This design was run with modified .lib files in place of the original ASAP7 PDK's. Gate delays, capacitances and power were changed (see the excerpt below), so these are not the results of the original ASAP7. The PDK's .lef, .gds and wire RC files are unchanged.

<file path="config.mk">
export PLATFORM = asap7
export DESIGN_NAME = insight_tlc_trace_fifo
export DESIGN_NICKNAME = d
export VERILOG_FILES = /design/src/rtl/insight_tl_pkg.sv /design/src/rtl/insight_trace_ram.sv /design/src/rtl/insight_tlc_trace_fifo.sv
export SDC_FILE = /design/constraint.sdc
export NUM_CORES = 1
export LEC_CHECK = 0
export BC_NLDM_LIB_FILES = /design/modified/asap7sc7p5t_AO_RVT_FF_nldm_211120.lib /design/modified/asap7sc7p5t_INVBUF_RVT_FF_nldm_220122.lib /design/modified/asap7sc7p5t_OA_RVT_FF_nldm_211120.lib /design/modified/asap7sc7p5t_SIMPLE_RVT_FF_nldm_211120.lib /design/modified/asap7sc7p5t_SEQ_RVT_FF_nldm_220123.lib
export BUFFER_PORTS_ARGS = -buffer_cell BUFx2_ASAP7_75t_R
export CAP_MARGIN = 40
export CORE_ASPECT_RATIO = 2
export CORE_UTILIZATION = 62
export CORNER = BC
export CTS_CLUSTER_SIZE = 24
export DETAILED_ROUTE_END_ITERATION = 10
export PLACE_DENSITY = 0.82
export SYNTH_ARGS = -nofsm -noshare
export SYNTH_HDL_FRONTEND = slang
export SYNTH_SLANG_ARGS = --single-unit
</file>
<file path="constraint.sdc">
# times in ps, capacitances in fF
create_clock -name clock -period 550 [get_ports clock]
set_input_delay 27.5 -clock clock [delete_from_list [all_inputs] [get_ports clock]]
set_output_delay 27.5 -clock clock [all_outputs]
set_load 3 [all_outputs]
</file>
<file path="src/rtl/insight_tl_pkg.sv">
// Shared TileLink channel C definitions for the trace tap: opcode
// constants, the has-data classifier and the burst tracker state type.
package insight_tl_pkg;

  localparam logic [2:0] TL_ACCESS_ACK_DATA = 3'd1;
  localparam logic [2:0] TL_PROBE_ACK_DATA  = 3'd5;
  localparam logic [2:0] TL_RELEASE_DATA    = 3'd7;

  typedef enum logic {
    IDLE  = 1'b0,
    BURST = 1'b1
  } burstState_t;

  // True for channel C messages that carry a data payload (may be multi-beat)
  function automatic logic tlHasData(input logic [2:0] opcode);
    return (opcode == TL_ACCESS_ACK_DATA) ||
           (opcode == TL_PROBE_ACK_DATA)  ||
           (opcode == TL_RELEASE_DATA);
  endfunction

endpackage

</file>
<file path="src/rtl/insight_trace_ram.sv">
// Trace entry storage: one synchronous write port, one asynchronous read
// port. Contents are deliberately not reset; validity is tracked by the
// FIFO pointers.
module insight_trace_ram #(
  parameter int DEPTH = 8,
  parameter int WIDTH = 32
) (
  input  logic                     clock,
  input  logic                     writeEn,
  input  logic [$clog2(DEPTH)-1:0] writeAddr,
  input  logic [WIDTH-1:0]         writeData,
  input  logic [$clog2(DEPTH)-1:0] readAddr,
  output logic [WIDTH-1:0]         readData
);

  logic [WIDTH-1:0] mem [DEPTH];

  // Capture a new trace record on the write port
  always_ff @(posedge clock) begin
    if (writeEn) mem[writeAddr] <= writeData;
  end

  assign readData = mem[readAddr];

endmodule

</file>
<file path="src/rtl/insight_tlc_trace_fifo.sv">
// Passive channel C trace tap: records every fired beat with its burst
// position into a small FIFO, and flags handshake-stability and
// intra-burst field-consistency violations.
module insight_tlc_trace_fifo #(
  parameter int DATA_W = 32,
  parameter int ADDR_W = 32,
  parameter int SRC_W  = 1,
  parameter int SIZE_W = 4,
  parameter int DEPTH  = 8
) (
  input  logic              clock,
  input  logic              reset,
  input  logic              c_ready,
  input  logic              c_valid,
  input  logic              c_corrupt,
  input  logic [2:0]        c_opcode,
  input  logic [2:0]        c_param,
  input  logic [SIZE_W-1:0] c_size,
  input  logic [SRC_W-1:0]  c_source,
  input  logic [ADDR_W-1:0] c_address,
  input  logic [DATA_W-1:0] c_data,
  output logic              out_valid,
  input  logic              out_ready,
  output logic [2:0]        out_opcode,
  output logic [2:0]        out_param,
  output logic [SIZE_W-1:0] out_size,
  output logic [SRC_W-1:0]  out_source,
  output logic [ADDR_W-1:0] out_address,
  output logic [DATA_W-1:0] out_data,
  output logic              out_corrupt,
  output logic              out_first,
  output logic              out_last,
  output logic [7:0]        out_beat,
  output logic              err_stable,
  output logic              err_burst,
  output logic [15:0]       drop_cnt,
  input  logic              err_clr
);

  import insight_tl_pkg::*;

  localparam int          PTR_W          = $clog2(DEPTH);
  localparam int          BEAT_SHIFT     = $clog2(DATA_W / 8);
  localparam logic [31:0] BYTES_PER_BEAT = 32'(DATA_W / 8);
  localparam int          REC_W          = 3 + 3 + SIZE_W + SRC_W + ADDR_W + DATA_W + 1 + 1 + 1 + 8;
  localparam logic [PTR_W:0] PTR_ONE     = (PTR_W + 1)'(1);

  // Number of channel beats a message occupies given its opcode and size
  function automatic logic [31:0] beatsFor(input logic [2:0] op, input logic [SIZE_W-1:0] sz);
    logic [31:0] bytes;
    bytes = 32'd1 << sz;
    if (tlHasData(op) && (bytes > BYTES_PER_BEAT)) return bytes >> BEAT_SHIFT;
    return 32'd1;
  endfunction

  burstState_t       state;
  logic [31:0]       beatCnt;
  logic [31:0]       latBeats;
  logic [2:0]        latOpcode;
  logic [2:0]        latParam;
  logic [SIZE_W-1:0] latSize;
  logic [SRC_W-1:0]  latSource;
  logic [ADDR_W-1:0] latAddress;

  logic              prevValid;
  logic              prevReady;
  logic              prevCorrupt;
  logic [2:0]        prevOpcode;
  logic [2:0]        prevParam;
  logic [SIZE_W-1:0] prevSize;
  logic [SRC_W-1:0]  prevSource;
  logic [ADDR_W-1:0] prevAddress;

  logic [PTR_W:0]    wrPtr;
  logic [PTR_W:0]    rdPtr;
  logic [15:0]       dropCnt;
  logic              errStable;
  logic              errBurst;

  logic              fire;
  logic [31:0]       curBeats;
  logic              isFirst;
  logic              isLast;
  logic              full;
  logic              pop;
  logic              push;
  logic              drop;
  logic              burstMismatch;
  logic              stableViolation;
  logic [REC_W-1:0]  wrRecord;
  logic [REC_W-1:0]  rdRecord;

  assign fire     = c_valid & c_ready;
  assign curBeats = (state == IDLE) ? beatsFor(c_opcode, c_size) : latBeats;
  assign isFirst  = (beatCnt == 32'd0);
  assign isLast   = (beatCnt == (curBeats - 32'd1));

  assign full      = (wrPtr[PTR_W] != rdPtr[PTR_W]) && (wrPtr[PTR_W-1:0] == rdPtr[PTR_W-1:0]);
  assign out_valid = (wrPtr != rdPtr);
  assign pop       = out_valid & out_ready;
  assign push      = fire & (~full | pop);
  assign drop      = fire & full & ~pop;

  assign burstMismatch = (state == BURST) & fire &
                         ((c_opcode != latOpcode) || (c_param != latParam) ||
                          (c_size != latSize) || (c_source != latSource) ||
                          (c_address != latAddress));

  assign stableViolation = prevValid & ~prevReady &
                           (~c_valid || (c_opcode != prevOpcode) || (c_param != prevParam) ||
                            (c_size != prevSize) || (c_source != prevSource) ||
                            (c_address != prevAddress) || (c_corrupt != prevCorrupt));

  assign wrRecord = {c_opcode, c_param, c_size, c_source, c_address, c_data,
                     c_corrupt, isFirst, isLast, beatCnt[7:0]};

  assign {out_opcode, out_param, out_size, out_source, out_address, out_data,
          out_corrupt, out_first, out_last, out_beat} = rdRecord;

  assign err_stable = errStable;
  assign err_burst  = errBurst;
  assign drop_cnt   = dropCnt;

  // Burst tracker: counts beats of multi-beat messages, stored or dropped alike
  always_ff @(posedge clock or posedge reset) begin
    if (reset) begin
      state      <= IDLE;
      beatCnt    <= 32'd0;
      latBeats   <= 32'd1;
      latOpcode  <= '0;
      latParam   <= '0;
      latSize    <= '0;
      latSource  <= '0;
      latAddress <= '0;
    end else if (fire) begin
      case (state)
        IDLE: begin
          if (curBeats > 32'd1) begin
            state      <= BURST;
            beatCnt    <= 32'd1;
            latBeats   <= curBeats;
            latOpcode  <= c_opcode;
            latParam   <= c_param;
            latSize    <= c_size;
            latSource  <= c_source;
            latAddress <= c_address;
          end
        end
        BURST: begin
          if (isLast) begin
            state   <= IDLE;
            beatCnt <= 32'd0;
          end else begin
            beatCnt <= beatCnt + 32'd1;
          end
        end
        default: begin
          state   <= IDLE;
          beatCnt <= 32'd0;
        end
      endcase
    end
  end

  // Previous-cycle snapshot of the channel used for the stall-stability check
  always_ff @(posedge clock or posedge reset) begin
    if (reset) begin
      prevValid   <= 1'b0;
      prevReady   <= 1'b0;
      prevCorrupt <= 1'b0;
      prevOpcode  <= '0;
      prevParam   <= '0;
      prevSize    <= '0;
      prevSource  <= '0;
      prevAddress <= '0;
    end else begin
      prevValid   <= c_valid;
      prevReady   <= c_ready;
      prevCorrupt <= c_corrupt;
      prevOpcode  <= c_opcode;
      prevParam   <= c_param;
      prevSize    <= c_size;
      prevSource  <= c_source;
      prevAddress <= c_address;
    end
  end

  // Sticky error flags and saturating drop counter; clear wins over new events
  always_ff @(posedge clock or posedge reset) begin
    if (reset) begin
      errStable <= 1'b0;
      errBurst  <= 1'b0;
      dropCnt   <= 16'd0;
    end else if (err_clr) begin
      errStable <= 1'b0;
      errBurst  <= 1'b0;
      dropCnt   <= 16'd0;
    end else begin
      if (stableViolation) errStable <= 1'b1;
      if (burstMismatch)   errBurst  <= 1'b1;
      if (drop && (dropCnt != 16'hFFFF)) dropCnt <= dropCnt + 16'd1;
    end
  end

  // FIFO pointers with an extra wrap bit to tell full from empty
  always_ff @(posedge clock or posedge reset) begin
    if (reset) begin
      wrPtr <= '0;
      rdPtr <= '0;
    end else begin
      if (push) wrPtr <= wrPtr + PTR_ONE;
      if (pop)  rdPtr <= rdPtr + PTR_ONE;
    end
  end

  insight_trace_ram #(
    .DEPTH(DEPTH),
    .WIDTH(REC_W)
  ) traceRam (
    .clock    (clock),
    .writeEn  (push),
    .writeAddr(wrPtr[PTR_W-1:0]),
    .writeData(wrRecord),
    .readAddr (rdPtr[PTR_W-1:0]),
    .readData (rdRecord)
  );

endmodule

</file>
<file path="asap7_excerpts/config.mk">
# Excerpt of asap7/config.mk
# A value set with ?= is a default, which the design's own settings replace.
export DONT_USE_CELLS          = *x1p*_ASAP7* *xp*_ASAP7*
export DONT_USE_CELLS          += SDF* ICG*
export PLACE_DENSITY ?= 0.60
export MIN_ROUTING_LAYER       ?= M2
export MIN_CLK_ROUTING_LAYER   ?= M4
export MAX_ROUTING_LAYER       ?= M7
</file>
<file path="asap7_excerpts/tech.lef">
# Excerpt of asap7/lef/asap7_tech_1x_201209.lef
LAYER M1
  TYPE ROUTING ;
  DIRECTION VERTICAL ;
  PITCH 0.036 ;
  WIDTH 0.018 ;
END M1
LAYER M2
  TYPE ROUTING ;
  DIRECTION HORIZONTAL ;
  WIDTH 0.018 ;
  PITCH 0.045 0.036 ;
END M2
LAYER M3
  TYPE ROUTING ;
  DIRECTION VERTICAL ;
  PITCH 0.036 ;
  WIDTH 0.018 ;
END M3
LAYER M4
  TYPE ROUTING ;
  DIRECTION HORIZONTAL ;
  PITCH 0.048 ;
  WIDTH 0.024 ;
END M4
LAYER M5
  TYPE ROUTING ;
  DIRECTION VERTICAL ;
  PITCH 0.048 ;
  WIDTH 0.024 ;
END M5
LAYER M6
  TYPE ROUTING ;
  DIRECTION HORIZONTAL ;
  PITCH 0.064 ;
  WIDTH 0.032 ;
END M6
LAYER M7
  TYPE ROUTING ;
  DIRECTION VERTICAL ;
  PITCH 0.064 ;
  WIDTH 0.032 ;
  TYPE ROUTING ;
  DIRECTION VERTICAL ;
END M7
# Excerpt of asap7/lef/asap7sc7p5t_28_R_1x_220121a.lef
SITE asap7sc7p5t
  CLASS CORE ;
  SIZE 0.054 BY 0.270 ;
END asap7sc7p5t
</file>
<file path="asap7_excerpts/setRC.tcl">
# Excerpt of asap7/setRC.tcl
# kohm/um and fF/um, for estimates until the routed wires are extracted.
set_layer_rc -layer M2 -resistance 4.62311E-02 -capacitance 1.84542E-01
set_layer_rc -layer M3 -resistance 3.63251E-02 -capacitance 1.53955E-01
set_layer_rc -layer M4 -resistance 2.03083E-02 -capacitance 1.89434E-01
set_layer_rc -layer M5 -resistance 1.93005E-02 -capacitance 1.71593E-01
set_layer_rc -layer M6 -resistance 1.18619E-02 -capacitance 1.76146E-01
set_layer_rc -layer M7 -resistance 1.25311E-02 -capacitance 1.47030E-01
set_wire_rc -signal -resistance 3.23151E-02 -capacitance 1.73323E-01
set_wire_rc -clock -resistance 5.13971E-02 -capacitance 1.44549E-01
</file>
<file path="asap7_excerpts/modified/cells.lib">
/* modified .lib: these are not the original PDK's values */
/* An excerpt, not the whole library; the values are the modified ones that the flow read. Cells:
   for some kinds of gate, the type with the most total area after synthesis (run 1). It also covers
   part of the worst setup path after synthesis (run 1). Delay tables are given for some arcs of
   that path, cut to the rows and columns near its slews and loads. Where several tables fit an
   arc's edges, the slowest sets its delay; tables that set no delay on this path are left out. The
   other tables are samples, cut to their first index points. Units and nominal conditions, the same
   in each file, are given once. Everything else is left out. */
/* /design/modified/asap7sc7p5t_AO_RVT_FF_nldm_211120.lib (modified) */
library (asap7sc7p5t_AO_RVT_FF_nldm_211120) {
  delay_model : table_lookup;
  capacitive_load_unit (1,ff);
  leakage_power_unit : "1pW";
  time_unit : "1ps";
  voltage_unit : "1V";
  nom_voltage : 0.77;
  lu_table_template (delay_template_7x7_x1) {
    variable_1 : input_net_transition;
    variable_2 : total_output_net_capacitance;
  }
  power_lut_template (power_template_7x7_x1) {
    variable_1 : input_transition_time;
    variable_2 : total_output_net_capacitance;
  }
  cell (AO21x1_ASAP7_75t_R) {
    area : 0.08748;
    leakage_power () {
      value : 80.3748;
    }
    pin (Y) {
      direction : output;
      function : "(A1 * A2) + (B)";
      internal_power () {
        related_pin : "B";
        when : "(!A1 * !A2)";
        rise_power (power_template_7x7_x1) {
          index_1 ("5, 10");
          index_2 ("0.72, 1.44, 2.88");
          values ( \
            "0.134528, 0.140857, 0.146345", \
            "0.128069, 0.133276, 0.138957" \
          );
        }
      }
    }
    pin (A1) {
      direction : input;
      capacitance : 0.545607;
    }
    pin (A2) {
      direction : input;
      capacitance : 0.558072;
    }
    pin (B) {
      direction : input;
      capacitance : 0.558327;
    }
  }
  cell (AO32x1_ASAP7_75t_R) {
    area : 0.11664;
    pin (Y) {
      direction : output;
      function : "(A1 * A2 * A3) + (B1 * B2)";
      timing () {
        related_pin : "A3";
        timing_sense : positive_unate;
        timing_type : combinational;
        when : "(A1 * A2 * B1 * !B2)";
        cell_fall (delay_template_7x7_x1) {
          index_1 ("5, 10");
          index_2 ("0.72, 1.44, 2.88");
          values ( \
            "15.9199, 17.7233, 20.7194", \
            "16.7796, 18.587, 21.5979" \
          );
        }
      }
    }
    pin (A1) {
      direction : input;
      capacitance : 0.489221;
    }
    pin (A2) {
      direction : input;
      capacitance : 0.413369;
    }
    pin (A3) {
      direction : input;
      capacitance : 0.455354;
    }
    pin (B1) {
      direction : input;
      capacitance : 0.4276;
    }
    pin (B2) {
      direction : input;
      capacitance : 0.389918;
    }
  }
}
/* /design/modified/asap7sc7p5t_INVBUF_RVT_FF_nldm_220122.lib (modified) */
library (asap7sc7p5t_INVBUF_RVT_FF_nldm_211120) {
  lu_table_template (delay_template_7x7_x1) {
    variable_1 : input_net_transition;
    variable_2 : total_output_net_capacitance;
  }
  cell (BUFx2_ASAP7_75t_R) {
    area : 0.0729;
    leakage_power () {
      value : 145.254;
    }
    pin (Y) {
      direction : output;
      function : "A";
    }
    pin (A) {
      direction : input;
      capacitance : 0.530879;
    }
  }
  cell (BUFx6f_ASAP7_75t_R) {
    area : 0.1458;
    pin (Y) {
      direction : output;
      function : "A";
      timing () {
        related_pin : "A";
        timing_sense : positive_unate;
        timing_type : combinational;
        cell_fall (delay_template_7x7_x1) {
          index_1 ("5, 10, 20, 40");
          index_2 ("2.88, 5.76, 11.52");
          values ( \
            "11.3122, 12.8942, 15.5527", \
            "12.9641, 14.5346, 17.2127", \
            "15.9474, 17.5422, 20.1712", \
            "20.2291, 21.9123, 24.6632" \
          );
        }
      }
    }
    pin (A) {
      direction : input;
      capacitance : 1.22651;
    }
  }
  cell (INVx1_ASAP7_75t_R) {
    area : 0.04374;
    leakage_power () {
      value : 57.4045;
    }
    pin (Y) {
      direction : output;
      function : "!A";
      timing () {
        related_pin : "A";
        timing_sense : negative_unate;
        timing_type : combinational;
        cell_rise (delay_template_7x7_x1) {
          index_1 ("5, 10, 20");
          index_2 ("0.72, 1.44, 2.88");
          values ( \
            "5.19954, 7.1766, 11.048", \
            "6.6792, 8.86013, 12.7141", \
            "8.7732, 11.6701, 16.235" \
          );
        }
      }
    }
    pin (A) {
      direction : input;
      capacitance : 0.765762;
    }
  }
}
/* /design/modified/asap7sc7p5t_OA_RVT_FF_nldm_211120.lib (modified) */
library (asap7sc7p5t_OA_RVT_FF_nldm_211120) {
  lu_table_template (delay_template_7x7_x1) {
    variable_1 : input_net_transition;
    variable_2 : total_output_net_capacitance;
  }
  cell (OA21x2_ASAP7_75t_R) {
    area : 0.10206;
    leakage_power () {
      value : 214.291;
    }
    pin (Y) {
      direction : output;
      function : "(A1 * B) + (A2 * B)";
    }
    pin (A1) {
      direction : input;
      capacitance : 0.698743;
    }
    pin (A2) {
      direction : input;
      capacitance : 0.732794;
    }
    pin (B) {
      direction : input;
      capacitance : 0.719043;
    }
  }
  cell (OAI21x1_ASAP7_75t_R) {
    area : 0.11664;
    pin (Y) {
      direction : output;
      function : "(!A1 * !A2) + (!B)";
      timing () {
        related_pin : "A2";
        timing_sense : negative_unate;
        timing_type : combinational;
        cell_rise (delay_template_7x7_x1) {
          index_1 ("5, 10");
          index_2 ("2.88, 5.76");
          values ( \
            "11.215, 17.447", \
            "12.2499, 18.4909" \
          );
        }
      }
    }
    pin (A1) {
      direction : input;
      capacitance : 1.40031;
    }
    pin (A2) {
      direction : input;
      capacitance : 1.21918;
    }
    pin (B) {
      direction : input;
      capacitance : 1.55815;
    }
  }
}
/* /design/modified/asap7sc7p5t_SIMPLE_RVT_FF_nldm_211120.lib (modified) */
library (asap7sc7p5t_SIMPLE_RVT_FF_nldm_250407) {
  lu_table_template (delay_template_7x7) {
    variable_1 : input_net_transition;
    variable_2 : total_output_net_capacitance;
  }
  power_lut_template (power_template_7x7) {
    variable_1 : input_transition_time;
    variable_2 : total_output_net_capacitance;
  }
  cell (AND2x2_ASAP7_75t_R) {
    area : 0.08748;
    cell_leakage_power : 141.654;
    leakage_power () {
      value : 141.654;
    }
    pin (Y) {
      direction : output;
      function : "(A * B)";
    }
    pin (A) {
      direction : input;
      capacitance : 0.441111;
    }
    pin (B) {
      direction : input;
      capacitance : 0.450069;
    }
  }
  cell (AND3x2_ASAP7_75t_R) {
    area : 0.10206;
    pin (Y) {
      direction : output;
      function : "(A * B * C)";
      timing () {
        related_pin : "C";
        timing_sense : positive_unate;
        timing_type : combinational;
        cell_rise (delay_template_7x7) {
          index_1 ("10, 20");
          index_2 ("1.44, 2.88");
          values ( \
            "15.0895, 17.1387", \
            "15.9839, 18.0341" \
          );
        }
      }
    }
    pin (A) {
      direction : input;
      capacitance : 0.510218;
    }
    pin (B) {
      direction : input;
      capacitance : 0.477621;
    }
    pin (C) {
      direction : input;
      capacitance : 0.503504;
    }
  }
  cell (NAND2x1_ASAP7_75t_R) {
    area : 0.08748;
    cell_leakage_power : 75.2135;
    leakage_power () {
      value : 75.2135;
    }
    pin (Y) {
      direction : output;
      function : "(!A) + (!B)";
      timing () {
        related_pin : "A";
        timing_sense : negative_unate;
        timing_type : combinational;
        cell_rise (delay_template_7x7) {
          index_1 ("5, 10, 20");
          index_2 ("0.72, 1.44");
          values ( \
            "5.35091, 6.73247", \
            "6.48185, 7.87166", \
            "8.48307, 10.1367" \
          );
        }
      }
      internal_power () {
        related_pin : "B";
        rise_power (power_template_7x7) {
          index_1 ("5, 10, 20");
          index_2 ("0.72, 1.44");
          values ( \
            "0.204604, 0.223698", \
            "0.186611, 0.203177", \
            "0.18025, 0.19016" \
          );
        }
      }
    }
    pin (A) {
      direction : input;
      capacitance : 1.02503;
    }
    pin (B) {
      direction : input;
      capacitance : 1.02652;
    }
  }
  cell (NOR2x1_ASAP7_75t_R) {
    area : 0.08748;
    cell_leakage_power : 49.5427;
    leakage_power () {
      value : 49.5427;
    }
    pin (Y) {
      direction : output;
      function : "(!A * !B)";
      timing () {
        related_pin : "A";
        timing_sense : negative_unate;
        timing_type : combinational;
        cell_rise (delay_template_7x7) {
          index_1 ("5, 10, 20");
          index_2 ("0.72, 1.44, 2.88");
          values ( \
            "4.11866, 5.26536, 7.50816", \
            "4.85846, 6.04176, 8.29578", \
            "5.81156, 7.22238, 9.72696" \
          );
        }
      }
    }
    pin (A) {
      direction : input;
      capacitance : 0.99139;
    }
    pin (B) {
      direction : input;
      capacitance : 1.00481;
    }
  }
  cell (OR3x1_ASAP7_75t_R) {
    area : 0.08748;
    cell_leakage_power : 111.394;
    leakage_power () {
      value : 111.394;
    }
    pin (Y) {
      direction : output;
      function : "(A) + (B) + (C)";
      timing () {
        related_pin : "A";
        timing_sense : positive_unate;
        timing_type : combinational;
        cell_fall (delay_template_7x7) {
          index_1 ("10, 20");
          index_2 ("2.88, 5.76");
          values ( \
            "15.8875, 20.3955", \
            "17.6238, 22.1338" \
          );
        }
      }
    }
    pin (A) {
      direction : input;
      capacitance : 0.719065;
    }
    pin (B) {
      direction : input;
      capacitance : 0.674506;
    }
    pin (C) {
      direction : input;
      capacitance : 0.710895;
    }
  }
  cell (TIEHIx1_ASAP7_75t_R) {
    area : 0.04374;
    cell_leakage_power : 1.65186;
    leakage_power () {
      value : 1.65186;
    }
    pin (H) {
      direction : output;
      function : "1";
    }
  }
  cell (XNOR2x1_ASAP7_75t_R) {
    area : 0.17496;
    pin (Y) {
      direction : output;
      function : "(A * B) + (!A * !B)";
      timing () {
        related_pin : "A";
        timing_sense : positive_unate;
        timing_type : combinational;
        when : "B";
        cell_fall (delay_template_7x7) {
          index_1 ("5, 10, 20, 40");
          index_2 ("0.72, 1.44");
          values ( \
            "7.35605, 8.22819", \
            "8.20243, 9.08802", \
            "9.6357, 10.5661", \
            "11.824, 12.7774" \
          );
        }
      }
    }
    pin (A) {
      direction : input;
      capacitance : 1.95022;
    }
    pin (B) {
      direction : input;
      capacitance : 1.97112;
    }
  }
  cell (XNOR2x2_ASAP7_75t_R) {
    area : 0.16038;
    cell_leakage_power : 171.345;
    leakage_power () {
      value : 171.345;
    }
    pin (Y) {
      direction : output;
      function : "(A * B) + (!A * !B)";
    }
    pin (A) {
      direction : input;
      capacitance : 1.2554;
    }
    pin (B) {
      direction : input;
      capacitance : 1.17663;
    }
  }
}
/* /design/modified/asap7sc7p5t_SEQ_RVT_FF_nldm_220123.lib (modified) */
library (asap7sc7p5t_SEQ_RVT_FF_nldm_220123) {
  lu_table_template (delay_template_7x7) {
    variable_1 : input_net_transition;
    variable_2 : total_output_net_capacitance;
  }
  power_lut_template (passive_power_template_7x1) {
    variable_1 : input_transition_time;
  }
  cell (DFFASRHQNx1_ASAP7_75t_R) {
    area : 0.37908;
    pin (QN) {
      direction : output;
      function : "IQN";
      timing () {
        related_pin : "CLK";
        timing_sense : non_unate;
        timing_type : rising_edge;
        cell_fall (delay_template_7x7) {
          index_1 ("5, 10");
          index_2 ("2.88, 5.76");
          values ( \
            "39.2755, 47.3675", \
            "40.5674, 48.6569" \
          );
        }
      }
    }
    pin (CLK) {
      direction : input;
      capacitance : 0.533341;
    }
    pin (D) {
      direction : input;
      capacitance : 0.660835;
    }
    pin (RESETN) {
      direction : input;
      capacitance : 0.851084;
    }
    pin (SETN) {
      direction : input;
      capacitance : 1.23433;
    }
    ff (IQN,IQNN) {
      clear : "!SETN";
      clocked_on : "CLK";
      next_state : "!D";
      preset : "!RESETN";
    }
  }
  cell (DFFHQNx1_ASAP7_75t_R) {
    area : 0.2916;
    leakage_power () {
      value : 198.921;
    }
    pin (QN) {
      direction : output;
      function : "IQN";
    }
    pin (CLK) {
      direction : input;
      capacitance : 0.553331;
      internal_power () {
        when : "(!D * !QN)";
        fall_power (passive_power_template_7x1) {
          index_1 ("5, 10");
          values ( \
            "0.766435, 0.760248" \
          );
        }
      }
    }
    pin (D) {
      direction : input;
      capacitance : 0.658631;
    }
    ff (IQN,IQNN) {
      clocked_on : "CLK";
      next_state : "!D";
    }
  }
}
</file>
(results with the modified .lib)
## After elaboration in Yosys (flattened, before gate mapping)

Memory sizes are Yosys's and may differ from the RTL's.
Index checks and enable logic that the tools add are counted.

| storage, ports and cells | value |
|---|---|
| register bits | 180 |
| bits in writable memories | 688 |
| input port bits | 82 |
| output and inout port bits | 105 |
| word-level logic and storage cells | 104 |
| memories | 1 |

Memory list:

| name | words | width | rd ports | clocked after memory_dff | wr ports | line | source |
|---|---|---|---|---|---|---|---|
| traceRam.mem | 8 | 86 | 1 | 0 | 1 | insight_trace_ram.sv:16 | `logic [WIDTH-1:0] mem [DEPTH];` |

| cells by class | value |
|---|---|
| add/sub/neg operators | 5 |
| magnitude comparators | 2 |
| equal/unequal tests | 20 |
| shifts and indexed selects | 1 |
| mux-type cells | 18 |
| bitwise logic cells | 15 |
| reductions and logical operators | 21 |

Operators with widths:

| cell | number |
|---|---|
| $mux 32 | 5 |
| $ne 32x32->1 | 2 |
| $pmux 32 s2 | 1 |
| $add 32x1->32 const B | 1 |
| $eq 32x32->1 | 1 |
| $gt 32x1->1 const B | 1 |
| $gt 32x3->1 const B | 1 |
| $logic_not 32->1 | 1 |
| $mux 16 | 2 |
| $shl 1x4->32 const A | 1 |
| $sub 32x1->32 const B | 1 |
| $add 16x1->16 const B | 1 |
| $ne 16x16->1 const B | 1 |
| $logic_or 1x1->1 | 12 |
| $ne 3x3->1 | 4 |
| $ne 4x4->1 | 3 |
| $and 1x1->1 | 9 |
| $mux 1 | 9 |
| $add 4x1->4 const B | 2 |
| $eq 3x3->1 const B | 2 |
| $reduce_bool 2->1 | 3 |
| $not 1->1 | 5 |
| $ne 1x1->1 | 4 |
| $eq 3x1->1 const B | 1 |
| other kinds (7) | 9 |

## Depth between registers and ports, before layout

Gate-level depths: netlist (run 1).

| logic depth | value |
|---|---|
| word-level depth | 11 |
| depth in mapped cells | 16 |
| gate-level depth less buffers | 11 |

## By module

A second synthesis (run 1) with hierarchy kept.

| second synthesis, totals | value |
|---|---|
| cell total of the unflattened synthesis | 4442 |
| area total of the unflattened synthesis | 591.409 sq um |

By module, submodules not included:

| module | times used | cells each | area each (sq um) | seq. area each (sq um) |
|---|---|---|---|---|
| insight_trace_ram | 1 | 3464 | 437.867 | 200.621 |
| insight_tlc_trace_fifo | 1 | 978 | 153.542 | 68.234 |

## Worst setup path before layout (run 1)

Ideal clock, no wire load.

| path | value |
|---|---|
| kind | reg2reg |
| start | register state |
| end | register beatCnt[2] |
| library setup time | 12.2 ps |
| arrival time | 268.0 ps |
| data required time | 537.8 ps |
| slack | 269.8 ps |
| stages on the path, launching flop included | 15 |
| path buffers | 4 |
| clock period less this slack | 280.2 ps |
| cell sequence | DFFASRHQNx1 > BUFx6f > AND2x4 > OA211x2 > BUFx6f > AO32x1 > OR3x1 > OR5x1 > XNOR2x1 > OA211x2 > AND4x1 > BUFx6f > OAI21x1 > BUFx4f > AND3x2 |

| on the way | value |
|---|---|
| cells in the longest elaborated chain, start to end | 5 |
| elaborated cells between the ends (all ways) | 9 |
| classes of those cells | add/sub (1); order compare (1); eq/ne (2); mux (3); bitwise (1); reduce/logical (1) |

Ends and longest elaborated chain:

| item | line | source |
|---|---|---|
| start: declaration | insight_tlc_trace_fifo.sv:56 | `burstState_t state;` |
| start signal: assignment | insight_tlc_trace_fifo.sv:127 | `state <= IDLE;` |
| start signal: assignment | insight_tlc_trace_fifo.sv:139 | `state <= BURST;` |
| start signal: assignment | insight_tlc_trace_fifo.sv:151 | `state <= IDLE;` |
| $mux 32 | insight_tlc_trace_fifo.sv:94 | `assign curBeats = (state == IDLE) ? beatsFor(c_opcode, c_size) : latBeats;` |
| $sub 32x1->32 | insight_tlc_trace_fifo.sv:96 | `assign isLast = (beatCnt == (curBeats - 32'd1));` |
| $eq 32x32->1 | insight_tlc_trace_fifo.sv:96 |  |
| $mux 32 | insight_tlc_trace_fifo.sv:150 | `if (isLast) begin` |
| $pmux 32 s2 | insight_tlc_trace_fifo.sv:136 | `case (state)` |
| end signal: assignment | insight_tlc_trace_fifo.sv:154 | `beatCnt <= beatCnt + 32'd1;` |
| end: declaration | insight_tlc_trace_fifo.sv:57 | `logic [31:0] beatCnt;` |

Parallel ways exist; a longest one is shown, timed or not.
A chain may end at the register's enable or synchronous reset.

## Final worst setup path (run 1)

| path | value |
|---|---|
| start | register rdPtr[1] |
| end | output out_data[0] |

| on the way | value |
|---|---|
| cells in the longest elaborated chain, start to end | 1 |

Ends and longest elaborated chain:

| item | line | source |
|---|---|---|
| start: declaration | insight_tlc_trace_fifo.sv:75 | `logic [PTR_W:0] rdPtr;` |
| start signal: assignment | insight_tlc_trace_fifo.sv:212 | `if (pop) rdPtr <= rdPtr + PTR_ONE;` |
| $mem_v2 8x86 | -- |  |
| end: declaration | insight_tlc_trace_fifo.sv:29 | `output logic [DATA_W-1:0] out_data,` |

Every way passes these cells.

## Use of the excerpt's cells after synthesis (run 1)

Cells by type:

| library cell | number | area of all instances (sq um) |
|---|---|---|
| DFFHQNx1 | 688 | 200.621 |
| DFFASRHQNx1 | 180 | 68.234 |
| AO21x1 | 683 | 59.749 |
| NAND2x1 | 489 | 42.778 |
| OA21x2 | 350 | 35.721 |
| NOR2x1 | 349 | 30.531 |
| BUFx2 | 393 | 28.650 |
| XNOR2x2 | 107 | 17.161 |
| INVx1 | 391 | 17.102 |
| AND2x2 | 162 | 14.172 |
| OR3x1 | 132 | 11.547 |
| OAI21x1 | 53 | 6.182 |
| BUFx6f | 8 | 1.166 |
| AO32x1 | 9 | 1.050 |
| AND3x2 | 9 | 0.919 |
| XNOR2x1 | 2 | 0.350 |
| TIEHIx1 | 1 | 0.044 |
| types not in the excerpt (20) | 685 | 74.752 |
| total | 4691 | 610.727 |

## Cell delays on the worst setup path before layout (run 1)

Ideal clock, no wire load.

| start of the path | value |
|---|---|
| kind | reg2reg |
| clock arrival at the launching flip-flop | 0.0 ps |

Arc by arc:

| library cell | timing arc | edge in and out | slew at the input (ps) | fanout | load (fF) | cell delay (ps) | output arrival (ps) |
|---|---|---|---|---|---|---|---|
| DFFASRHQNx1 | CLK to QN | rise to fall | 0.0 | 4 | 3.48 | 39.7 | 39.7 |
| BUFx6f | A to Y | fall to fall | 24.9 | 10 | 6.97 | 19.2 | 58.8 |
| AND2x4 | A to Y | fall to fall | 9.6 | 5 | 2.23 | 10.7 | 69.6 |
| OA211x2 | B to Y | fall to fall | 4.5 | 2 | 1.65 | 22.0 | 91.5 |
| BUFx6f | A to Y | fall to fall | 10.0 | 10 | 5.76 | 14.5 | 106.1 |
| AO32x1 | A3 to Y | fall to fall | 8.1 | 3 | 2.59 | 20.7 | 126.7 |
| OR3x1 | A to Y | fall to fall | 12.7 | 6 | 4.32 | 18.6 | 145.4 |
| OR5x1 | C to Y | fall to fall | 15.7 | 3 | 3.89 | 26.2 | 171.6 |
| XNOR2x1 | A to Y | fall to fall | 16.7 | 1 | 0.49 | 8.9 | 180.5 |
| OA211x2 | B to Y | fall to fall | 4.6 | 1 | 0.47 | 20.0 | 200.4 |
| AND4x1 | C to Y | fall to fall | 7.5 | 1 | 1.22 | 9.6 | 210.1 |
| BUFx6f | A to Y | fall to fall | 6.1 | 6 | 4.98 | 12.8 | 222.9 |
| OAI21x1 | A2 to Y | fall to rise | 7.4 | 4 | 3.24 | 12.5 | 235.4 |
| BUFx4f | A to Y | rise to rise | 22.9 | 10 | 5.46 | 18.5 | 253.9 |
| AND3x2 | C to Y | rise to rise | 11.4 | 1 | 0.66 | 14.1 | 268.0 |

| end of the path | value |
|---|---|
| arrival time | 268.0 ps |
| data required time | 537.8 ps |
| slack | 269.8 ps |

(results with the modified .lib)
==> results of run 1 <==
==> layout make-up <==
class	count	share of cell area, %
inverter	392	2.60
timing repair buffer	515	6.69
sequential	868	40.5
clock buffer	64	3.06
tap	328	1.44
multi-input combinational	3022	44.3
clock inverter	9	0.215
tie	180	1.19
==> routing by layer <==
layer,wire length (um),track usage (%),vias to the layer above
M1,-,-,16000
M2,4720,34.2,24000
M3,7230,31.9,3405
M4,1840,2.62,283
M5,370,2.69,4
M6,2,0.0112,2
M7,1,0.0196,-
==> worst min-delay path, stage by stage <==
cell   delay (ps)
BUFx2          10
BUFx2          11
BUFx2          14
INVx4          28
==> worst paths after layout <==
check                                                end  depth (start not counted)
max                                          out_data[0]                          6
min                             drop_cnt[11]$_DFFE_PP0P_                          4
max reg2reg                       beatCnt[5]$_DFFE_PP0P_                         12
min reg2reg                 traceRam.mem[6][6]$_DFFE_PP_                          1
max in group asynchronous     latAddress[19]$_DFFE_PP0P_                          5
min in group clock         traceRam.mem[0][52]$_DFFE_PP_                          3
==> kinds of logic after synthesis <==
family,Yosys count
and+or+nand+nor,1462
AOI/OAI and AO/OA,1430
DFF,868
buffers and inverters,800
xor gates and xnor gates,130
other,1
==> power by group through the flow <==
stage / clock network (mW) / registers, mW / logic, mW
floorplan: 0 / 4.91 / 4.63
global placement: 0 / 5.01 / 5.19
detailed placement: 0 / 5.03 / 5.29
CTS: 1.84 / 4.95 / 5.41
global route: 1.90 / 5.00 / 5.67
finish: 1.84 / 4.96 / 5.46
==> cell usage in the layout, fill, tap and decap left out, drive strengths merged, types with 132 or more instances in the layout <==
master,count
DFFHQN,688
AO21,683
BUF,579
NAND2,489
INV,398
OA21,350
NOR2,349
OA211,266
DFFASRHQN,180
TIEHI,180
AND2,174
AND3,157
OR3,132
==> registers in the layout (all words and copies together), names as in the netlist, 3 cells and up <==
register	flops
rdPtr	4
prevAddress	32
latBeats	32
latAddress	32
latSize	4
latParam	3
prevOpcode	3
drop_cnt	16
prevParam	3
latOpcode	3
wrPtr	4
traceRam.mem	688
prevSize	4
beatCnt	32
==> stage by stage <==
stage | hold slack [ps] | area, um2 | utilization, % | instances
after floorplan | 19.1 | 619 | - | 4870
after global placement | 27.5 | 615 | 62.8 | 5011
after detailed placement | 27.9 | 622 | 63.5 | 5033
after CTS | 0.376 | 664 | 67.7 | 5377
after global routing | 1.58 | 664 | 67.7 | 5378
final | 1.46 | 664 | 67.7 | 5378
==> timing repair <==
item                      in CTS  in global routing
hold endpoints to repair     738                  0
hold buffers                 271                  0
setup buffers                  0                  0
==> results.json, run 1 <==
{
  "status": "complete, no violations",
  "pwr-share-seq_pct": 40.4,
  "grt_max_degree": 103,
  "netlist_top_cells_count": "688 x DFFHQNx1, 683 x AO21x1, 489 x NAND2x1",
  "post-place-ws_ps": 132,
  "cp_top_family": "flip-flops",
  "fmax_ghz": 2.26,
  "fin_nets": 5104,
  "async_flop_share_pct": 20.7,
  "synthCells": 4691,
  "cts_buffer_depth": 3,
  "synthXorXnorAreaFrac_pct": 3.42,
  "fin_tns_setup_ps": 0,
  "cts_buffers": 43,
  "period_share_pct": 80.4,
  "netlist_area_um2": 611,
  "drtPass1Iterations": 4,
  "die_area_um2": 1120,
  "power.static_leakage_nw": 565,
  "core-area_um2": 980,
  "synth_comb_area_leader": "compound AO/OA/AOI/OAI gates",
  "drt-initial-drc-count": 1157,
  "routabilityCongestion": 0.593,
  "synth.distinct_cells": 37,
  "grt_pass1_vias": 38900,
  "ir_worst_vdd_mv": 8.86,
  "ant_nets": 0,
  "fp-row-count": 164,
  "path_cells": "BUFx6f, BUFx16f, OA211x2, OR3x1, OA21x2, BUFx2",
  "cp-start-kind": "register",
  "ys_seq_area_share_pct": 44.0,
  "avgViaCountPerCell": 8.12,
  "synth_top_area_share_pct": 32.8,
  "required_ps": 523,
  "slowest_delay_ps": 88,
  "r2r_slack_ps": 134,
  "endpoint_kind": "output pin",
  "hold_viol": 0,
  "p_switching_mw": 4.16,
  "worst-path-buf-inv": 3,
  "p_total_mw": 12.3,
  "setup_viol": 0,
  "grt_pass1_wl_um": 21300,
  "grt_overflow_total": 0,
  "combinationalPowerShare_pct": 44.6,
  "power_density_nw_per_um2": 18500,
  "htreeDepth": 2,
  "maxCapViolCount": 0,
  "switching_share_pct": 34.0,
  "layout-drive-gt1-share_pct": 31.7,
  "critPathArrivalTime_ps": 415,
  "grt_setup_unrepaired": "no",
  "synth-seq-cells": 868,
  "synthTopCellsByArea": "DFFHQNx1 33%, DFFASRHQNx1 11%, AO21x1 9.8%, NAND2x1 7.0%, OA21x2 5.8%",
  "rr_startpoint": "state$_DFFE_PP0P_",
  "slowest_stage": "DFFASRHQNx1",
  "wl_um": 14200,
  "num_vias": 43700,
  "max-slew-margin-rel_pct": 14.7,
  "postSynthAreaPerCell_um2": 0.130,
  "worst_slack_ps": 108,
  "cp-startpoint": "rdPtr[1]$_DFFE_PP0P_",
  "tightest_slew_ps": 273,
  "diodes": 0,
  "wl_per_cell_um": 2.63,
  "clockPowerShare_pct": 15.0,
  "die_x_um": 24.2,
  "numClockSinks": 868,
  "die_height_um": 46.4,
  "multi_input_area_um2": 294,
  "maxSlewViolCount": 0,
  "ys.flop_type": "DFFHQNx1",
  "internal-power_mw": 8.09,
  "area_delta_synth_final_pct": 8.73,
  "final.min_clock_period_ps": 442,
  "min_path_type": "primary input to async pin",
  "track_usage_pct": 14.7,
  "cts_root_buf": "BUFx16f",
  "tritoncts": "done",
  "clock_latency_ps": 71,
  "synth_adder_area_share_pct": 0,
  "synth_compound_area_share_pct": 23.4,
  "yosysMostFrequentCell": "DFFHQNx1",
  "yosysWarningCount": 1,
  "initial_core_util_pct": 62.3,
  "finClkSkew_ps": 10.1,
  "clk_pin_slew_ps": 17,
  "hpwl_um": 8220,
  "cp_max_fo": 93,
  "path_class": "register to output pin",
  "io_buffers": 186,
  "synthSimpleGateAreaFrac_pct": 21.4,
  "yosys.area.top_type": "DFFHQNx1",
  "seqCellArea_um2": 269,
  "cts-resized-gates": 0,
  "fillerInstances": 4747,
  "drcViolationCount": 0,
  "pin_count": 187
}
Note: power is estimated with default switching activity, not from simulation.
==> run 2: changes to the inputs <==
- clock period: 550 -> 460 ps (I/O delays scaled with it)
(results with the modified .lib)
==> results.json, run 2 (synthesis gave the netlist of run 1 again) <==
{
  "fin_tns_setup_ps": 0,
  "routabilityCongestion": 0.597,
  "post-place-ws_ps": 117,
  "ir_worst_vdd_mv": 8.27,
  "place_area_um2": 621,
  "grt_overflow_total": 0,
  "io_buffers": 186,
  "area_delta_synth_final_pct": 8.82,
  "cts_root_buf": "BUFx16f",
  "power_density_nw_per_um2": 22000,
  "fmax_ghz": 2.53,
  "hpwl_um": 8430,
  "layout_commonest_cell": "DFFHQNx1",
  "ant_nets": 0,
  "status": "complete, no violations",
  "drcViolationCount": 0,
  "numClockSinks": 868,
  "period_share_pct": 86.1,
  "grt_pass1_vias": 39000,
  "required_ps": 437,
  "critPathArrivalTime_ps": 373,
  "mostFrequentLayoutCells": "688 x DFFHQNx1, 683 x AO21x1, 489 x NAND2x1",
  "placed_cells": 5046,
  "rr_startpoint": "wrPtr[2]$_DFFE_PP0P_",
  "path_cells": "BUFx3, BUFx6f, BUFx16f, OA211x2, OR3x1, OA21x2, BUFx2",
  "tightest_slew_ps": 312,
  "slowest_stage": "OA211x2",
  "tritoncts": "done",
  "cts_setup_buffers": 0,
  "power.static_leakage_nw": 562,
  "htreeDepth": 2,
  "maxCapViolCount": 0,
  "pwr-share-seq_pct": 40.4,
  "internal-power_mw": 9.66,
  "min_path_type": "primary input to async pin",
  "pin_count": 187,
  "max-slew-margin-rel_pct": 2.57,
  "largest_reg_flops": 688,
  "largest-register": "traceRam.mem",
  "p_total_mw": 14.6,
  "drt-initial-drc-count": 1093,
  "grt_max_degree": 113,
  "fp-row-count": 164,
  "setup_viol": 0,
  "cp-startpoint": "rdPtr[1]$_DFFE_PP0P_",
  "final_core_util_pct": 67.8,
  "core-area_um2": 980,
  "clk_pin_slew_ps": 13,
  "finClkSkew_ps": 7.75,
  "clockPowerShare_pct": 15.1,
  "dr_wl_m3_um": 7270,
  "die_x_um": 24.2,
  "combinationalPowerShare_pct": 44.6,
  "grt_setup_unrepaired": "no",
  "avgViaCountPerCell": 8.06,
  "initial_core_util_pct": 62.3,
  "wl_m2_um": 4710,
  "track_usage_pct": 14.8,
  "worst_slack_ps": 64.0,
  "fillerInstances": 4849,
  "diodes": 0,
  "clock_latency_ps": 68,
  "p_switching_mw": 4.96,
  "die_area_um2": 1120,
  "cts_buffer_depth": 3,
  "wl_um": 14100,
  "fin_nets": 5141,
  "hold_viol": 0,
  "cp-start-kind": "register",
  "drtPass1Iterations": 4,
  "final.min_clock_period_ps": 396,
  "num_vias": 43600,
  "path_class": "register to output pin",
  "whs_ps": 6.46,
  "endpoint_kind": "output pin",
  "cp_max_fo": 76,
  "fin_cells": 5411,
  "slowest_delay_ps": 52,
  "switching_share_pct": 33.9,
  "post-route-cell-area_um2": 665,
  "routed-wl-m4_um": 1770,
  "maxSlewViolCount": 0,
  "die_height_um": 46.4,
  "grt_pass1_wl_um": 21300,
  "layout-drive-gt1-share_pct": 32.2,
  "maxUsedRoutingLayer": "M6",
  "cts_buffers": 43,
  "wl_per_cell_um": 2.61
}
## run 2: cell count changes in the layout (fill, tap and decap cells not counted), sizes merged
cell     before  now
CKINVDC       3    2
INV         398  399
BUF         579  612
## run 2: path summary, 6_finish.rpt
check                      cells after the start                            end  slack, ps
min in group clock                             5  traceRam.mem[5][35]$_DFFE_PP_          7
min                                            4       drop_cnt[12]$_DFFE_PP0P_          6
min reg2reg                                    1   traceRam.mem[6][5]$_DFFE_PP_         28
max                                            7                   out_data[20]         64
max reg2reg                                   10  traceRam.mem[7][48]$_DFFE_PP_        111
max in group asynchronous                      5        latBeats[7]$_DFFE_PP0P_        305
## run 2: per-layer routing
layer / vias up / global-route usage (%)
M1: 16100 / -
M2: 24000 / 34.1
M3: 3250 / 32.1
M4: 230 / 2.75
M5: 4 / 2.83
M6: 0 / 0
M7: - / 0
## run 2: repair_timing
item | CTS | global route
endpoints found under the setup margin | 0 | 0
hold buffers | 296 | 0
resized for setup | 0 | 0
hold endpoints to repair | 754 | 0
## run 2: area by class of cell
| cell class | instances | area, um2 | share of cell area, % |
|---|---|---|---|
| Clock buffer | 60 | 20.4 | 3.07 |
| Multi-Input combinational cell | 3022 | 294 | 44.3 |
| Inverter | 392 | 17.3 | 2.60 |
| Tie cell | 180 | 7.87 | 1.18 |
| Tap cell | 328 | 9.56 | 1.44 |
| Clock inverter | 9 | 1.20 | 0.180 |
| Timing Repair Buffer | 552 | 45.1 | 6.79 |
| Sequential cell | 868 | 269 | 40.5 |
## run 2: power by group through the flow
stage                     clock network [mW]  logic (mW)  registers (mW)
after floorplan                            0        5.54            5.87
after global placement                     0        6.22            5.98
after detailed placement                   0        6.31            6.00
after CTS                               2.20        6.46            5.91
after global routing                    2.28        6.76            5.96
final                                   2.20        6.52            5.91
## run 2: worst max-delay path: cells and delay by family, from the launching register on
kind | cells | cell delay (ps)
compound gates | 2 | 63
buf+inv | 4 | 122
flops | 1 | 49
simple gates | 1 | 13
==> run 3: changes to the inputs <==
- CTS_BUF_LIST: not set -> BUFx8_ASAP7_75t_R BUFx16f_ASAP7_75t_R
(results with the modified .lib)
==> results.json, run 3 (synthesis gave the netlist of run 1 again) <==
{
  "htreeDepth": 2,
  "io_buffers": 186,
  "area_delta_synth_final_pct": 7.86,
  "maxSlewViolCount": 0,
  "initial_core_util_pct": 62.3,
  "mostFrequentLayoutCells": "688 x DFFHQNx1, 683 x AO21x1, 489 x NAND2x1",
  "avgViaCountPerCell": 8.05,
  "cp-start-kind": "register",
  "fp-row-count": 164,
  "holdBufCountCts": 285,
  "ant_nets": 0,
  "status": "complete, no violations",
  "largest_reg_flops": 688,
  "grt_pass1_vias": 38800,
  "diodes": 0,
  "critPathArrivalTime_ps": 357,
  "max-slew-margin-rel_pct": 3.30,
  "period_share_pct": 82.6,
  "worst_slack_ps": 80.0,
  "clk_pin_slew_ps": 15,
  "grt_pass1_wl_um": 21200,
  "hold_viol": 0,
  "grt_overflow_total": 0,
  "required_ps": 437,
  "grt_setup_unrepaired": "no",
  "layout_commonest_cell": "DFFHQNx1",
  "endpoint_kind": "output pin",
  "ir_worst_vdd_mv": 8.20,
  "cts_buffer_depth": 3,
  "cts-resized-gates": 0,
  "die_area_um2": 1120,
  "die_x_um": 24.2,
  "setup_viol": 0,
  "wl_um": 14100,
  "core-area_um2": 980,
  "fillerInstances": 4932,
  "post-place-ws_ps": 117,
  "final_core_util_pct": 67.2,
  "final.min_clock_period_ps": 380,
  "clock_latency_ps": 64,
  "num_vias": 43500,
  "cp_max_fo": 76,
  "routabilityCongestion": 0.597,
  "largest-register": "traceRam.mem",
  "tritoncts": "done",
  "cts_setup_buffers": 0,
  "cts_buffers": 43,
  "fin_tns_setup_ps": 0,
  "power_density_nw_per_um2": 21700,
  "maxCapViolCount": 0,
  "path_class": "register to output pin",
  "die_height_um": 46.4,
  "numClockSinks": 868,
  "layout-drive-gt1-share_pct": 31.8,
  "grt_max_degree": 113,
  "drcViolationCount": 0,
  "p_total_mw": 14.3,
  "cts_root_buf": "BUFx16f",
  "fin_nets": 5130,
  "pin_count": 187,
  "whs_ps": 4.90,
  "drt-initial-drc-count": 1012,
  "fmax_ghz": 2.63,
  "drtPass1Iterations": 4,
  "finClkSkew_ps": 7.39,
  "power.static_leakage_nw": 552,
  "tightest_slew_ps": 309,
  "min_path_type": "primary input to async pin",
  "track_usage_pct": 14.7,
  "wl_per_cell_um": 2.61,
  "hpwl_um": 8430
}
run 3: cell count changes in the layout (fill, tap and decap cells not counted), moves of 4 or more:
cell / previous run / this run
BUFx2: 486 / 471
BUFx24: 39 / 0
BUFx4: 5 / 0
INVx1: 386 / 399
BUFx16f: 15 / 54
BUFx4f: 4 / 0
run 3: final timing paths:
path                            depth (start not counted)                       endpoint                    startpoint  slack (ps)
worst max-delay path                                    7                   out_data[20]          rdPtr[1]$_DFFE_PP0P_          80
worst min-delay path                                    3        drop_cnt[9]$_DFFE_PP0P_                         reset           5
worst max register to register                         12         beatCnt[5]$_DFFE_PP0P_             state$_DFFE_PP0P_         114
worst min register to register                          1   traceRam.mem[6][5]$_DFFE_PP_  traceRam.mem[6][5]$_DFFE_PP_          29
max in group asynchronous                               4       latBeats[14]$_DFFE_PP0P_                         reset         347
min in group clock                                      3  traceRam.mem[1][70]$_DFFE_PP_                 c_address[27]           7
run 3: critical path, stage by stage, from the launching register on:
cell	delay (ps)
DFFASRHQNx1	49
BUFx3	37
BUFx6f	36
BUFx16f	33
OA211x2	48
OR3x1	13
OA21x2	11
BUFx2	17
run 3: final cells by class:
| cell class | instances | area (um2) | area share, % |
|---|---|---|---|
| clock inverters | 24 | 1.88 | 0.286 |
| tie cells | 180 | 7.87 | 1.20 |
| flip-flops and latches | 868 | 269 | 40.8 |
| inverters | 392 | 17.3 | 2.63 |
| repair buffers | 541 | 44.3 | 6.73 |
| clock buffers | 47 | 14.6 | 2.22 |
| multi-input cells | 3022 | 294 | 44.7 |
| well taps | 328 | 9.56 | 1.45 |
run 3: layer usage:
layer / track usage [%] / wire length (um) / share of wire, %
M7: 0 / 0 / 0
M6: 0 / 6 / 0.043
M5: 2.90 / 393 / 2.8
M4: 2.66 / 1800 / 13
M3: 31.7 / 7190 / 51
M2: 34.2 / 4690 / 33
run 3: metrics by stage:
step,std cells,cell area (um2)
after floorplan,4870,619
after global placement,5034,618
after detailed placement,5046,621
after CTS,5402,659
after global routing,5402,659
final,5402,659
run 3: power breakdown:
group / internal [mW] / switching [mW] / leakage [nW] / total [mW]
Clock: 0.831 / 1.02 / 26.3 / 1.86
Sequential: 5.11 / 0.789 / 166 / 5.90
Combinational: 3.36 / 3.15 / 359 / 6.51
